===== src/rtl/uart_msg_pkg.sv =====
// Shared types and constants for the UART message arbiter.
// Latency: n/a (package only).
// Backpressure: n/a (package only).
package uart_msg_pkg;

  typedef enum logic {
    ST_IDLE = 1'b0,
    ST_SEND = 1'b1
  } state_t;

  // Bit positions of each requester in the grant/pending vectors.
  localparam int SRC_CHANGE  = 3;
  localparam int SRC_CONFIRM = 2;
  localparam int SRC_QUARTER = 1;
  localparam int SRC_DIME    = 0;

  localparam logic [7:0] ASCII_ZERO = 8'h30;
  localparam logic [7:0] ASCII_CR   = 8'h0D;
  localparam logic [7:0] ASCII_LF   = 8'h0A;

  localparam int MSG_LEN_CRLF = 6;
  localparam int MSG_LEN_BARE = 4;

  // Nibbles above 9 are deliberately not clamped; they map to ':' .. '?'.
  function automatic logic [7:0] bcd_ascii(input logic [3:0] digit);
    return ASCII_ZERO + {4'h0, digit};
  endfunction

endpackage


===== src/rtl/uart_msg_arbiter_prio_pick4.sv =====
// Fixed-priority one-hot picker over four requests, bit 3 highest.
// Latency: purely combinational.
// Backpressure: none; output is 0 when no request is set.
// Ports: req (4-bit request vector) -> pick (one-hot winner or 0).
module prio_pick4 (
  input  logic [3:0] req,
  output logic [3:0] pick
);

  always_comb begin
    pick = 4'b0000;
    if (req[3])      pick = 4'b1000;
    else if (req[2]) pick = 4'b0100;
    else if (req[1]) pick = 4'b0010;
    else if (req[0]) pick = 4'b0001;
  end

endmodule


===== src/rtl/uart_msg_arbiter.sv =====
// Arbitrates four vending event sources onto one UART byte stream as ASCII
// messages: tag, three BCD digits, optional CR LF.
// Latency: event pulse in N -> pending in N+1 -> tag byte on tx_data in N+2.
// Backpressure: tx_data holds while tx_ready=0 (no timeout); new events
//   coalesce into pending flags, repeats counted in drop_cnt (saturating).
// Ports: clk, reset (sync, active-low); give_change/confirm_uart/
//   quarter_uart/dime_uart event pulses; dabbled BCD balance; tx_ready in;
//   tx_valid/tx_data byte out; busy, grant, pending, drop_cnt status.
module uart_msg_arbiter
  import uart_msg_pkg::*;
#(
  parameter logic [7:0] TAG_CHANGE  = 8'h43,
  parameter logic [7:0] TAG_CONFIRM = 8'h56,
  parameter logic [7:0] TAG_QUARTER = 8'h51,
  parameter logic [7:0] TAG_DIME    = 8'h44,
  parameter bit         SEND_CRLF   = 1'b1
) (
  input  logic        clk,
  input  logic        reset,
  input  logic        give_change,
  input  logic        confirm_uart,
  input  logic        quarter_uart,
  input  logic        dime_uart,
  input  logic [11:0] dabbled,
  input  logic        tx_ready,
  output logic        tx_valid,
  output logic [7:0]  tx_data,
  output logic        busy,
  output logic [3:0]  grant,
  output logic [3:0]  pending,
  output logic [7:0]  drop_cnt
);

  localparam logic [2:0] LAST_IDX = SEND_CRLF ? 3'(MSG_LEN_CRLF - 1)
                                              : 3'(MSG_LEN_BARE - 1);

  state_t      state, state_nxt;
  logic [3:0]  grant_q, pending_q, events, pick, clr, dropped;
  logic [11:0] snap;
  logic [2:0]  idx;
  logic [7:0]  drop_q, drop_nxt, tag;
  logic [2:0]  n_drop;
  logic [8:0]  drop_sum;
  logic        start, xfer;

  assign events = {give_change, confirm_uart, quarter_uart, dime_uart};

  prio_pick4 u_pick (
    .req  (pending_q),
    .pick (pick)
  );

  always_comb begin
    state_nxt = state;
    start     = 1'b0;
    clr       = 4'b0000;
    tx_valid  = 1'b0;
    busy      = 1'b0;
    case (state)
      ST_IDLE: begin
        if (pending_q != 4'b0000) begin
          start     = 1'b1;
          clr       = pick;
          state_nxt = ST_SEND;
        end
      end
      ST_SEND: begin
        tx_valid = 1'b1;
        busy     = 1'b1;
        if (tx_ready && (idx == LAST_IDX)) state_nxt = ST_IDLE;
      end
      default: state_nxt = ST_IDLE;
    endcase
  end

  assign xfer = tx_valid & tx_ready;

  always_comb begin
    tag = TAG_DIME;
    if (grant_q[SRC_CHANGE])       tag = TAG_CHANGE;
    else if (grant_q[SRC_CONFIRM]) tag = TAG_CONFIRM;
    else if (grant_q[SRC_QUARTER]) tag = TAG_QUARTER;
  end

  always_comb begin
    tx_data = 8'h00;
    if (state == ST_SEND) begin
      case (idx)
        3'd0:    tx_data = tag;
        3'd1:    tx_data = bcd_ascii(snap[11:8]);
        3'd2:    tx_data = bcd_ascii(snap[7:4]);
        3'd3:    tx_data = bcd_ascii(snap[3:0]);
        3'd4:    tx_data = ASCII_CR;
        3'd5:    tx_data = ASCII_LF;
        default: tx_data = 8'h00;
      endcase
    end
  end

  // A repeat only counts as lost if the flag survives this edge; the source
  // being granted right now keeps its new pulse as a fresh request.
  assign dropped  = events & pending_q & ~clr;
  assign n_drop   = {2'b00, dropped[0]} + {2'b00, dropped[1]}
                  + {2'b00, dropped[2]} + {2'b00, dropped[3]};
  assign drop_sum = {1'b0, drop_q} + {6'b000000, n_drop};
  assign drop_nxt = drop_sum[8] ? 8'hFF : drop_sum[7:0];

  always_ff @(posedge clk) begin
    if (!reset) begin
      state     <= ST_IDLE;
      grant_q   <= 4'b0000;
      pending_q <= 4'b0000;
      snap      <= 12'h000;
      idx       <= 3'd0;
      drop_q    <= 8'h00;
    end else begin
      state     <= state_nxt;
      pending_q <= (pending_q & ~clr) | events;
      drop_q    <= drop_nxt;
      if (start) begin
        grant_q <= pick;
        snap    <= dabbled;
        idx     <= 3'd0;
      end else if (xfer) begin
        if (idx == LAST_IDX) begin
          grant_q <= 4'b0000;
          idx     <= 3'd0;
        end else begin
          idx <= idx + 3'd1;
        end
      end
    end
  end

  assign grant    = grant_q;
  assign pending  = pending_q;
  assign drop_cnt = drop_q;

endmodule


===== config.mk =====
export PLATFORM = ihp-sg13g2
export DESIGN_NAME = uart_msg_arbiter
export DESIGN_NICKNAME = d
export VERILOG_FILES = /design/src/rtl/uart_msg_pkg.sv /design/src/rtl/uart_msg_arbiter_prio_pick4.sv /design/src/rtl/uart_msg_arbiter.sv
export SDC_FILE = /design/constraint.sdc
export NUM_CORES = 1
export LEC_CHECK = 0
export BUFFER_PORTS_ARGS = -buffer_cell sg13g2_buf_4
export CAP_MARGIN = 20
export CORE_ASPECT_RATIO = 1.25
export CORE_MARGIN = 20
export CORE_UTILIZATION = 25
export CTS_CLUSTER_DIAMETER = 80
export DETAILED_ROUTE_END_ITERATION = 12
export GPL_TIMING_DRIVEN = 0
export HOLD_SLACK_MARGIN = 0.05
export PLACE_DENSITY = 0.45
export SYNTH_ARGS = -nofsm -noshare
export SYNTH_HDL_FRONTEND = slang
export SYNTH_SLANG_ARGS = --single-unit

===== constraint.sdc =====
create_clock -name clk -period 1.93 [get_ports clk]
set_clock_uncertainty 0.2 [all_clocks]
set_input_delay 0.579 -clock clk [delete_from_list [all_inputs] [get_ports clk]]
set_output_delay 0.579 -clock clk [all_outputs]
set_load 0.01 [all_outputs]

---- Word level (Yosys, flattened, before mapping) ----
Cells that the tools add are included.
cells by class
  reduce and logical (&&, ||, !) cells .... 7
  muxes and demuxes ....................... 21
  bitwise gates (word level) .............. 8
  equality and inequality tests ........... 5
  $add $sub $neg .......................... 8
operators with widths
  operator             number
  $pmux 8 s6           1
  $mux 4               8
  $add 6x4->7 const A  3
  $mux 8               2
  $mux 5               3
  $and 4x4->4          3
  $add 8x3->9          1
  $eq 3x2->1 const B   2
  $eq 3x3->1 const B   2
  $mux 1               5
  $not 4->4            1
  $or 4x4->4           1
  $reduce_bool 2->1    2
  $reduce_bool 4->1    1
  $add 2x1->3          1
  $add 3x1->3          1
  $add 3x1->3 const B  1
  $eq 3x1->1 const B   1
  $logic_not 3->1      1
  $mux 3               1
  $add 1x1->2          1
  $not 1->1            2
  $pmux 1 s2           1
  $reduce_and 2->1     1
  3 further kinds      3
storage, ports and cells
  word-level logic and storage cells ...... 55
  output and inout port bits .............. 26
  flip-flop bits (word level) ............. 32

---- Depth between registers and ports, before layout ----
Gate-level depths: netlist of run 1.
  depth in word-level cells ............... 13
  mapped depth ............................ 8
  gate-level depth less buffers ........... 6

---- By module ----
From an unflattened synthesis of run 1, not the netlist that was laid out.
second synthesis, totals
  cell total of the unflattened synthesis .. 226
  area, all modules ....................... 3372.7 um^2
modules (own cells, without submodules)
  module            seq. area each (um^2)  instances  cells each  area an instance (um^2)
  uart_msg_arbiter  1567.6                 1          220         3314.6
  prio_pick4        0.0                    1          6           58.1

---- Least setup slack after synthesis of run 1 ----
Ideal clock, no wire load.
  kind .................................... input to register
  start ................................... input port dime_uart
  end ..................................... register drop_q[5], in the netlist drop_cnt[5]
  stages on the path ...................... 6
  path slack .............................. 161 ps
  buffers on the path ..................... 0
  data arrival time ....................... 1431 ps
  cell sequence ........................... and4_1 a21o_1 nand2b_1 a22oi_1 nand4_1 a221oi_1
between the ends
  word-level cells in the longest chain between the ends .. 7
ends and longest elaborated chain
  what                      RTL line                 text
  start, declared           uart_msg_arbiter.sv:23   input logic dime_uart,
  $and 4x4->4 (2 in a row)  uart_msg_arbiter.sv:102  assign dropped = events & pending_q & ~clr;
  $add 1x1->2               uart_msg_arbiter.sv:103  assign n_drop = {2'b00, dropped[0]} + {2'b00, dropped[1]}
  $add 2x1->3               uart_msg_arbiter.sv:104  + {2'b00, dropped[2]} + {2'b00, dropped[3]};
  $add 3x1->3               uart_msg_arbiter.sv:104
  $add 8x3->9               uart_msg_arbiter.sv:105  assign drop_sum = {1'b0, drop_q} + {6'b000000, n_drop};
  $mux 8                    uart_msg_arbiter.sv:106  assign drop_nxt = drop_sum[8] ? 8'hFF : drop_sum[7:0];
  end signal, assigned      uart_msg_arbiter.sv:119  drop_q <= drop_nxt;
  end, declared             uart_msg_arbiter.sv:41   logic [7:0] drop_q, drop_nxt, tag;
Every way passes these cells.
A chain may end at the register's enable or synchronous reset.

---- Worst setup path in the final report of run 1 ----
  start ................................... register idx[0]
  end ..................................... output port tx_data[1]
between the ends
  word-level cells in the longest chain between the ends .. 3
  elaborated cells between the ends (all ways) .. 8
  classes of those cells .................. eq/ne: 5; mux: 2; reduce/logical: 1
ends and longest elaborated chain
  what                                      RTL line                 text
  start, declared                           uart_msg_arbiter.sv:40   logic [2:0] idx;
  start signal, assigned                    uart_msg_arbiter.sv:129  idx <= idx + 3'd1;
  $eq 3x3->1, or another cell as far along  uart_msg_arbiter.sv:88   case (idx)
  $pmux 8 s6 *                              uart_msg_arbiter.sv:88
  $mux 8 *                                  uart_msg_arbiter.sv:87   if (state == ST_SEND) begin
  end, declared                             uart_msg_arbiter.sv:27   output logic [7:0] tx_data,
Every way passes the cells marked *; elsewhere a longest branch is shown, timed or not.

==> impl_metrics.ini, run 1 <==
[clocking]
cts_sinks = 32
numCtsBuffers = 9
clockBufferDepth = 2
clk_pin_slew_worst_paths_ns = 0.04
clk_latency_ns = 0.23
cts_htree_levels = 3
hold_buffers = 0
tritoncts = done
root_buffer = buf_4

[sta]
period_share_pct = 95.4
slew_headroom_pct = 91.2
finalSetupViolCount = 0
rsz0062_at_grt = false
tightestPinTransition_ns = 0.221
period_needed_ns = 1.84
drv_fanout = 0
max_freq_ghz = 0.543
maxSlewViolCount = 0
hold_violations = 0

[run]
cap_violations = 0

[final_layout]
nets = 364
final_area_um2 = 4770
drive_above_1_share_pct = 22.2
areaGrowthSynthToFinish_pct = 34.8
antenna_cells = 0

[global_routing]
antenna_found_initial = 0
grt.total_usage_pct = 4.76
overflow = 0
grt_first_pass_wirelength_mm = 13.3
grt_max_degree = 9
first_global_vias = 2055

[route]
num_vias = 1988
drt_iter0_drc = 159
via_per_inst = 5.80
drcViolationCount = 0
drtAntennaViolNets = 0
totalWireLength_mm = 8.61
first_pass_iters = 4
wl_per_cell_um = 25.1

[floorplan]
die-width_um = 146
initial_utilization_pct = 25.9
die_area_um2 = 25300
taps = 0
die_y_um = 173
num_rows = 34
core_area_um2 = 13600
pin_count = 45

[power_and_ir_drop]
p_clk_share_pct = 22.1
comb_power_share_pct = 16.3
power.share.sequential_pct = 61.5
leakage_uw = 0.571
ir_worst_vdd_mv = 2.59
p_sw_share_pct = 20.9
p_per_area_nw_per_um2 = 328
p_sw_uw = 328
totalPowerFinal_uw = 1560
p_int_uw = 1240

[critical_path]
start_kind = flip-flop
path_cells = buf_1, buf_8, nor3_1, o21ai_1, a21oi_1, buf_4
crit_type = flip-flop to primary output
cp_data_arrival_time_ns = 1.06
crit_family = buffers and inverters
crit_path_end_kind = primary output
slowest_stage = dfrbpq_2
required_ns = 1.15
max_stage_delay_ns = 0.21
cp.buffers_inverters = 3
cp_max_fo = 8

[placement]
numPortBuffers = 43
dpl-instance-area_um2 = 4480
place.gp.congestion = 0.502
hpwlAfterDp_mm = 6.80

[yosys]
synth-seq-cells = 32
ys_seq_area_share_pct = 44.3
synth_cells = 242
synth_cell_types = 30
syn_area_per_cell_um2 = 14.6
netlist_area_um2 = 3540
yosys_warnings = 1

[worst_hold_path]
hold_class = flip-flop to flip-flop

[run_status]
status = finished, final reports clean
==> power groups by stage <==
stage               sequential (µW)  clock [µW]  combinational (µW)
finish                          963         346                 256
global route                    966         388                 285
CTS                             962         362                 252
detailed placement              972           0                 237
global placement                971           0                 229
floorplan                       969           0                 131
==> synth_stat cells (all sizes together) <==
cell type | count | share of area (%)
and2 | 11 | 2.9
a21o | 4 | 1.4
and3 | 2 | 0.72
nand3 | 10 | 2.6
mux2 | 5 | 2.6
nor2 | 21 | 4.3
tielo | 1 | 0.21
a21oi | 30 | 7.7
nand3b | 2 | 0.72
or4 | 1 | 0.41
nor4 | 1 | 0.62
or2 | 2 | 0.51
inv | 15 | 2.3
a221oi | 7 | 2.9
nor2b | 2 | 0.51
or3 | 1 | 0.41
dfrbpq | 32 | 44
nand2 | 18 | 3.7
o21ai | 26 | 6.7
tiehi | 1 | 0.21
xnor2 | 3 | 1.2
nand4 | 3 | 0.92
and4 | 2 | 0.82
nand2b | 2 | 0.51
buf | 17 | 4.5
nor3 | 14 | 3.6
a22oi | 9 | 2.8
==> path summary, 6_finish.rpt <==
kind	start	end	slack, ns	cells past startpoint
worst max-delay path	idx[0]	tx_data[1]	0.09	6
worst min-delay path	snap[1]	snap[1]	0.11	2
worst max register to register	pending[2]	drop_cnt[6]	0.14	9
worst min register to register	snap[1]	snap[1]	0.11	2
==> metrics by stage <==
step / instances / util [%] / setup slack [ns] / hold WS [ns] / TNS [ns]
2_1_floorplan: 273 / - / 0.161 / 0.0838 / 0
3_3_place_gp: 316 / 32.2 / -0.0825 / 0.0966 / -0.350
3_5_place_dp: 329 / 32.9 / -0.256 / 0.102 / -0.839
4_1_cts: 338 / 34.5 / 0.00342 / 0.113 / 0
5_1_grt: 343 / 35.0 / 0.00313 / 0.134 / 0
6_report: 343 / 35.0 / 0.0890 / 0.110 / 0
==> what timing repair did <==
item | in CTS | in global routing
gates resized for setup | 17 | 10
setup endpoints to repair | 7 | 20
pin swaps | 1 | 3
setup buffers | 1 | 6
==> worst register-to-register path, stage by stage (launching register included) <==
cell and delay, ns:
dfrbpq_1 0.20, buf_8 0.08, buf_1 0.13, or4_1 0.26, a22oi_1 0.16, nand3b_1 0.11
nand3_1 0.08, buf_1 0.15, and2_2 0.14, a221oi_1 0.14
==> state kept, by name, summed over array words and instances, names as in the netlist <==
signal,flops
state,1
snap,12
grant,4
idx,3
drop_cnt,8
pending,4
==> routing by layer <==
metal / vias up / routed length (µm) / GRT usage [%]
Metal3: 31 / 3600 / 7.26
Metal1: 1051 / - / -
Metal4: 0 / 181 / 0
Metal5: - / 0 / 0
Metal2: 906 / 4820 / 12.4
==> layout by cell type (no fill, tap or decap), types with 9 or more instances in the layout <==
master / count
dfrbpq_1: 29
a22oi_1: 9
nor2_1: 18
a21oi_1: 29
nand3_1: 10
o21ai_1: 26
tiehi: 32
inv_1: 15
buf_4: 52
buf_1: 23
nor3_1: 13
nand2_1: 17
and2_1: 10
==> layout make-up <==
cell class / instances / area (µm²)
Buffer: 15 / 161
Tie cell: 33 / 240
Inverter: 15 / 81.6
Fill cell: 942 / 8870
Timing Repair Buffer: 63 / 840
Multi-Input combinational cell: 176 / 1740
Clock buffer: 9 / 131
Sequential cell: 32 / 1570
==> cell families (layout without fill, tap and decap cells) <==
kind of cell | Yosys count | in the layout | synth area share (%)
buffers and inverters | 32 | 102 | 6.82
flip-flops | 32 | 32 | 44.3
AND/OR/NAND/NOR | 92 | 92 | 23.2
AO/OA/AOI/OAI | 76 | 76 | 21.4
multiplexers | 5 | 5 | 2.57
other | 2 | 33 | 0.411
XOR/XNOR | 3 | 3 | 1.23
(Power assumes the default switching activity.)
==> run 2: changes to the inputs <==
Settings changed: CAP_MARGIN 20 to 10, CORE_ASPECT_RATIO 1.25 to default.
==> run 2 against run 1 <==
Compared with the run above: non-clock buffer count up 3; combinational power decreased by 3%; critical path type unchanged; sequential share of layout area rose by 0.050 points; worst hold slack got worse by 0.0012 ns; die area fell by 0.23%; register-to-register slack about the same; count of clock-buffer cells in the layout unchanged.
==> impl_metrics.ini, run 2 (synthesis gave the netlist of run 1 again) <==
[worst_hold_path]
hold_class = flip-flop to flip-flop
whs_path_depth = 2
min-delay-start = snap[1]
holdPathEnd = snap[1]

[final_layout]
most-common-layout-cells = 53 x buf_4, 32 x tiehi, 30 x dfrbpq_1
drive_above_1_share_pct = 21.7
largest_reg_flops = 12
top_register = snap
final_area_um2 = 4750
areaGrowthSynthToFinish_pct = 34.4
final_common_cell = buf_4
layout.cells.non_filler = 346
nets = 367
antenna_cells = 0

[sta]
finalSetupViolCount = 0
slew_headroom_pct = 90.3
holdWs_ns = 0.109
tns_ns = 0
rsz0062_at_grt = false
drv_fanout = 0
maxSlewViolCount = 0
tightestPinTransition_ns = 0.242
period_share_pct = 96.7
period_needed_ns = 1.87
hold_violations = 0
max_freq_ghz = 0.536

[route]
wl_per_cell_um = 23.5
via_per_inst = 5.53
first_pass_iters = 4
highest_layer = Metal4
num_vias = 1913
totalWireLength_mm = 8.15
drt-metal2-wl_mm = 4.41
wl_metal4_um = 87
drt_iter0_drc = 58
wl_metal3_mm = 3.65
drcViolationCount = 0
drtAntennaViolNets = 0

[floorplan]
core_area_um2 = 13400
die_area_um2 = 25300
initial_utilization_pct = 26.3
pin_count = 45
taps = 0
num_rows = 30
die-width_um = 159
die_y_um = 159

[global_routing]
grt_first_pass_wirelength_mm = 13.0
antenna_found_initial = 0
first_global_vias = 2046
grt.total_usage_pct = 4.49
grt_max_degree = 9
overflow = 0

[clocking]
clk_pin_slew_worst_paths_ns = 0.04
numCtsBuffers = 9
root_buffer = buf_4
cts_sinks = 32
clockBufferDepth = 2
hold_buffers = 0
clk_latency_ns = 0.22
tritoncts = done
cts_htree_levels = 3

[critical_path]
crit_type = flip-flop to primary output
rr_endpoint = drop_cnt[6]
worstRegToRegCells = 9
start_kind = flip-flop
rrSetupSlack_ns = 0.14
crit_path_end_kind = primary output
cp_data_arrival_time_ns = 1.09
cp_max_fo = 8
r2r_start = pending[3]
required_ns = 1.15

[run]
cap_violations = 0

[placement]
numPortBuffers = 43
place.gp.congestion = 0.511
dpl-instance-area_um2 = 4480
placed_cells = 329
hpwlAfterDp_mm = 6.39

[power_and_ir_drop]
ir_worst_vdd_mv = 2.52
p_per_area_nw_per_um2 = 325
leakage_uw = 0.558

[run_status]
status = finished, final reports clean
run 2: cell types whose count changed in the layout (fill, tap and decap cells not counted), moves of 2 or more:
cell,previous run,this run
buf_1,23,27
buf_8,7,4
nor2_1,18,20
nor2_2,3,1
run 2: through the flow:
| stage | power (µW) | setup slack (ns) | util, % |
|---|---|---|---|
| after CTS | 1550 | 0.00387 | 34.7 |
| final | 1540 | 0.0644 | 35.4 |
| after floorplan | 1100 | 0.161 | - |
| after global routing | 1610 | 0.000449 | 35.4 |
| after global placement | 1200 | -0.137 | 32.6 |
| after detailed placement | 1210 | -0.118 | 33.3 |
run 2: worst max-delay path, stage by stage (launching register included):
cell	delay, ns
dfrbpq_1	0.18
buf_2	0.08
buf_8	0.09
mux2_1	0.13
a22oi_1	0.07
or2_1	0.12
a21oi_2	0.07
buf_4	0.11
run 2: cell type report:
class | instances | area [µm²]
tie cells | 33 | 240
fillers | 930 | 8690
multi-input cells | 176 | 1750
flip-flops and latches | 32 | 1570
inverters | 15 | 83.5
clock buffers | 9 | 131
repair buffers | 64 | 818
plain buffers | 17 | 165
run 2: layer usage:
| layer | up-vias | GRT usage (%) |
|---|---|---|
| Metal5 | - | 0 |
| Metal4 | 0 | 0 |
| Metal3 | 19 | 7.21 |
| Metal2 | 840 | 11.2 |
| Metal1 | 1054 | - |
run 2: power breakdown:
part           switching [µW]  internal (µW)
Clock                     163            170
Combinational             130            118
Sequential               20.0            943
run 2: worst max-delay path by stage:
stage | from | endpoint | slack [ns] | cells past startpoint
global route | idx[0] | tx_data[1] | 0.0004 | 6
CTS | state | tx_data[6] | 0.004 | 7
finish | idx[1] | tx_data[2] | 0.06 | 7
detailed placement | quarter_uart | drop_cnt[5] | -0.12 | 7
floorplan | dime_uart | drop_cnt[5] | 0.16 | 6
global placement | quarter_uart | drop_cnt[5] | -0.14 | 7
run 2: repair_timing:
item	4_1_cts	5_1_grt
setup buffers	0	8
pin swaps	0	3
gates resized for setup	12	9
endpoints found under the setup margin	7	17
==> run 3: changes to the inputs <==
Settings changed: GPL_TIMING_DRIVEN 0 to default.
==> run 3 against run 2 <==
Compared with the run above: non-clock buffer count fell by 12; critical path depth is 1 lower; critical endpoint is now tx_data[0]; combinational power is 11% lower; critical path type unchanged.
==> impl_metrics.ini, run 3 (synthesis gave the netlist of run 1 again) <==
[global_routing]
use_metal2_pct = 11.0
overflow = 0
grt_max_degree = 9
top_usage_layer = Metal2
metal4_usage_pct = 0
use_metal3_pct = 6.80
grt_first_pass_wirelength_mm = 12.5
antenna_found_initial = 0
grt.total_usage_pct = 4.33
first_global_vias = 1917

[route]
wl_per_cell_um = 23.3
first_pass_iters = 4
drt_iter0_drc = 63
via_per_inst = 5.56
drtAntennaViolNets = 0
num_vias = 1858
drcViolationCount = 0
totalWireLength_mm = 7.78

[final_layout]
final_area_um2 = 4570
final_common_cell = buf_4
most-common-layout-cells = 53 x buf_4, 32 x tiehi, 31 x dfrbpq_1
areaGrowthSynthToFinish_pct = 29.1
nets = 355
fill_cells = 909
top_register = snap
drive_above_1_share_pct = 18.6
antenna_cells = 0
largest_reg_flops = 12

[sta]
slew_headroom_pct = 88.9
tns_ns = 0
period_needed_ns = 1.83
max_freq_ghz = 0.546
period_share_pct = 94.9
maxSlewViolCount = 0
tightestPinTransition_ns = 0.279
drv_fanout = 0
finalSetupViolCount = 0
hold_violations = 0
rsz0062_at_grt = false

[critical_path]
crit_type = flip-flop to primary output
cp_data_arrival_time_ns = 1.05
crit_path_end_kind = primary output
cp_max_fo = 6
required_ns = 1.15
rrSetupSlack_ns = 0.28
start_kind = flip-flop

[placement]
hpwlAfterDp_mm = 6.24
place.gp.congestion = 0.510
numPortBuffers = 43
dpl-instance-area_um2 = 4420

[clocking]
clk_latency_ns = 0.22
tritoncts = done
root_buffer = buf_4
clockBufferDepth = 2
clk_pin_slew_worst_paths_ns = 0.04
cts_htree_levels = 3
numCtsBuffers = 9
postCtsSetupBuffers = 0
cts_sinks = 32

[run_status]
status = finished, final reports clean

[power_and_ir_drop]
power.share.sequential_pct = 63.8
p_clk_share_pct = 21.6
p_sw_uw = 298
p_int_uw = 1210
comb_power_share_pct = 14.6
leakage_uw = 0.573
p_per_area_nw_per_um2 = 331
ir_worst_vdd_mv = 2.02
p_sw_share_pct = 19.7

[floorplan]
num_rows = 30
die-width_um = 159
taps = 0
initial_utilization_pct = 26.3
die_area_um2 = 25300
core_area_um2 = 13400
pin_count = 45
die_y_um = 159

[run]
cap_violations = 0

[worst_hold_path]
hold_class = flip-flop to flip-flop
==> run 3: changes by cell type in the layout (fill, tap and decap cells not counted), sizes merged <==
| cell | delta |
|---|---|
| buf | -12 |
==> run 3: area by class of cell <==
class | instances | area [µm²] | area share (%)
clock buffer | 9 | 131 | 2.86
tie | 33 | 240 | 5.24
inverter | 15 | 81.6 | 1.79
timing repair buffer | 69 | 826 | 18.1
sequential | 32 | 1570 | 34.4
multi-input combinational | 176 | 1720 | 37.7
==> run 3: final timing paths <==
path,startpoint,cells past startpoint,endpoint
worst max register to register,pending[1],6,drop_cnt[5]
worst min-delay path,snap[10],2,snap[10]
worst max-delay path,idx[1],6,tx_data[0]
worst min register to register,snap[10],2,snap[10]
==> run 3: power by group through the flow <==
stage	registers (µW)	clock network, µW	logic [µW]
after floorplan	969	0	131
after global placement	974	0	221
after detailed placement	975	0	222
after CTS	965	341	223
after global routing	969	362	247
final	965	327	220
==> run 3: routing by layer <==
metal   wire, µm  vias to the layer above
Metal5         0                        -
Metal4        49                        0
Metal3      3350                       15
Metal2      4380                      809
Metal1         -                     1034
==> run 3: critical path: stages, from the launching register on <==
cell and delay, ns:
dfrbpq_1 0.21, buf_4 0.12, mux2_1 0.16, a22oi_1 0.09, or2_1 0.09, a21oi_1 0.06, buf_4 0.09
==> run 3: repair_timing <==
action / CTS / global route
gates resized for setup: 0 / 6
hold buffers: 0 / 0
endpoints found under the setup margin: 0 / 3
==> run 3: through the flow <==
step,hold WS [ns],std cells,util [%],total power (µW),setup WS [ns]
2_1_floorplan,0.0838,273,-,1100,0.161
3_3_place_gp,0.104,325,32.9,1200,0.0927
3_5_place_dp,0.104,325,32.9,1200,0.0470
4_1_cts,0.114,334,33.8,1530,0.0134
5_1_grt,0.134,334,34.0,1580,0.000821
6_report,0.110,334,34.0,1510,0.0977
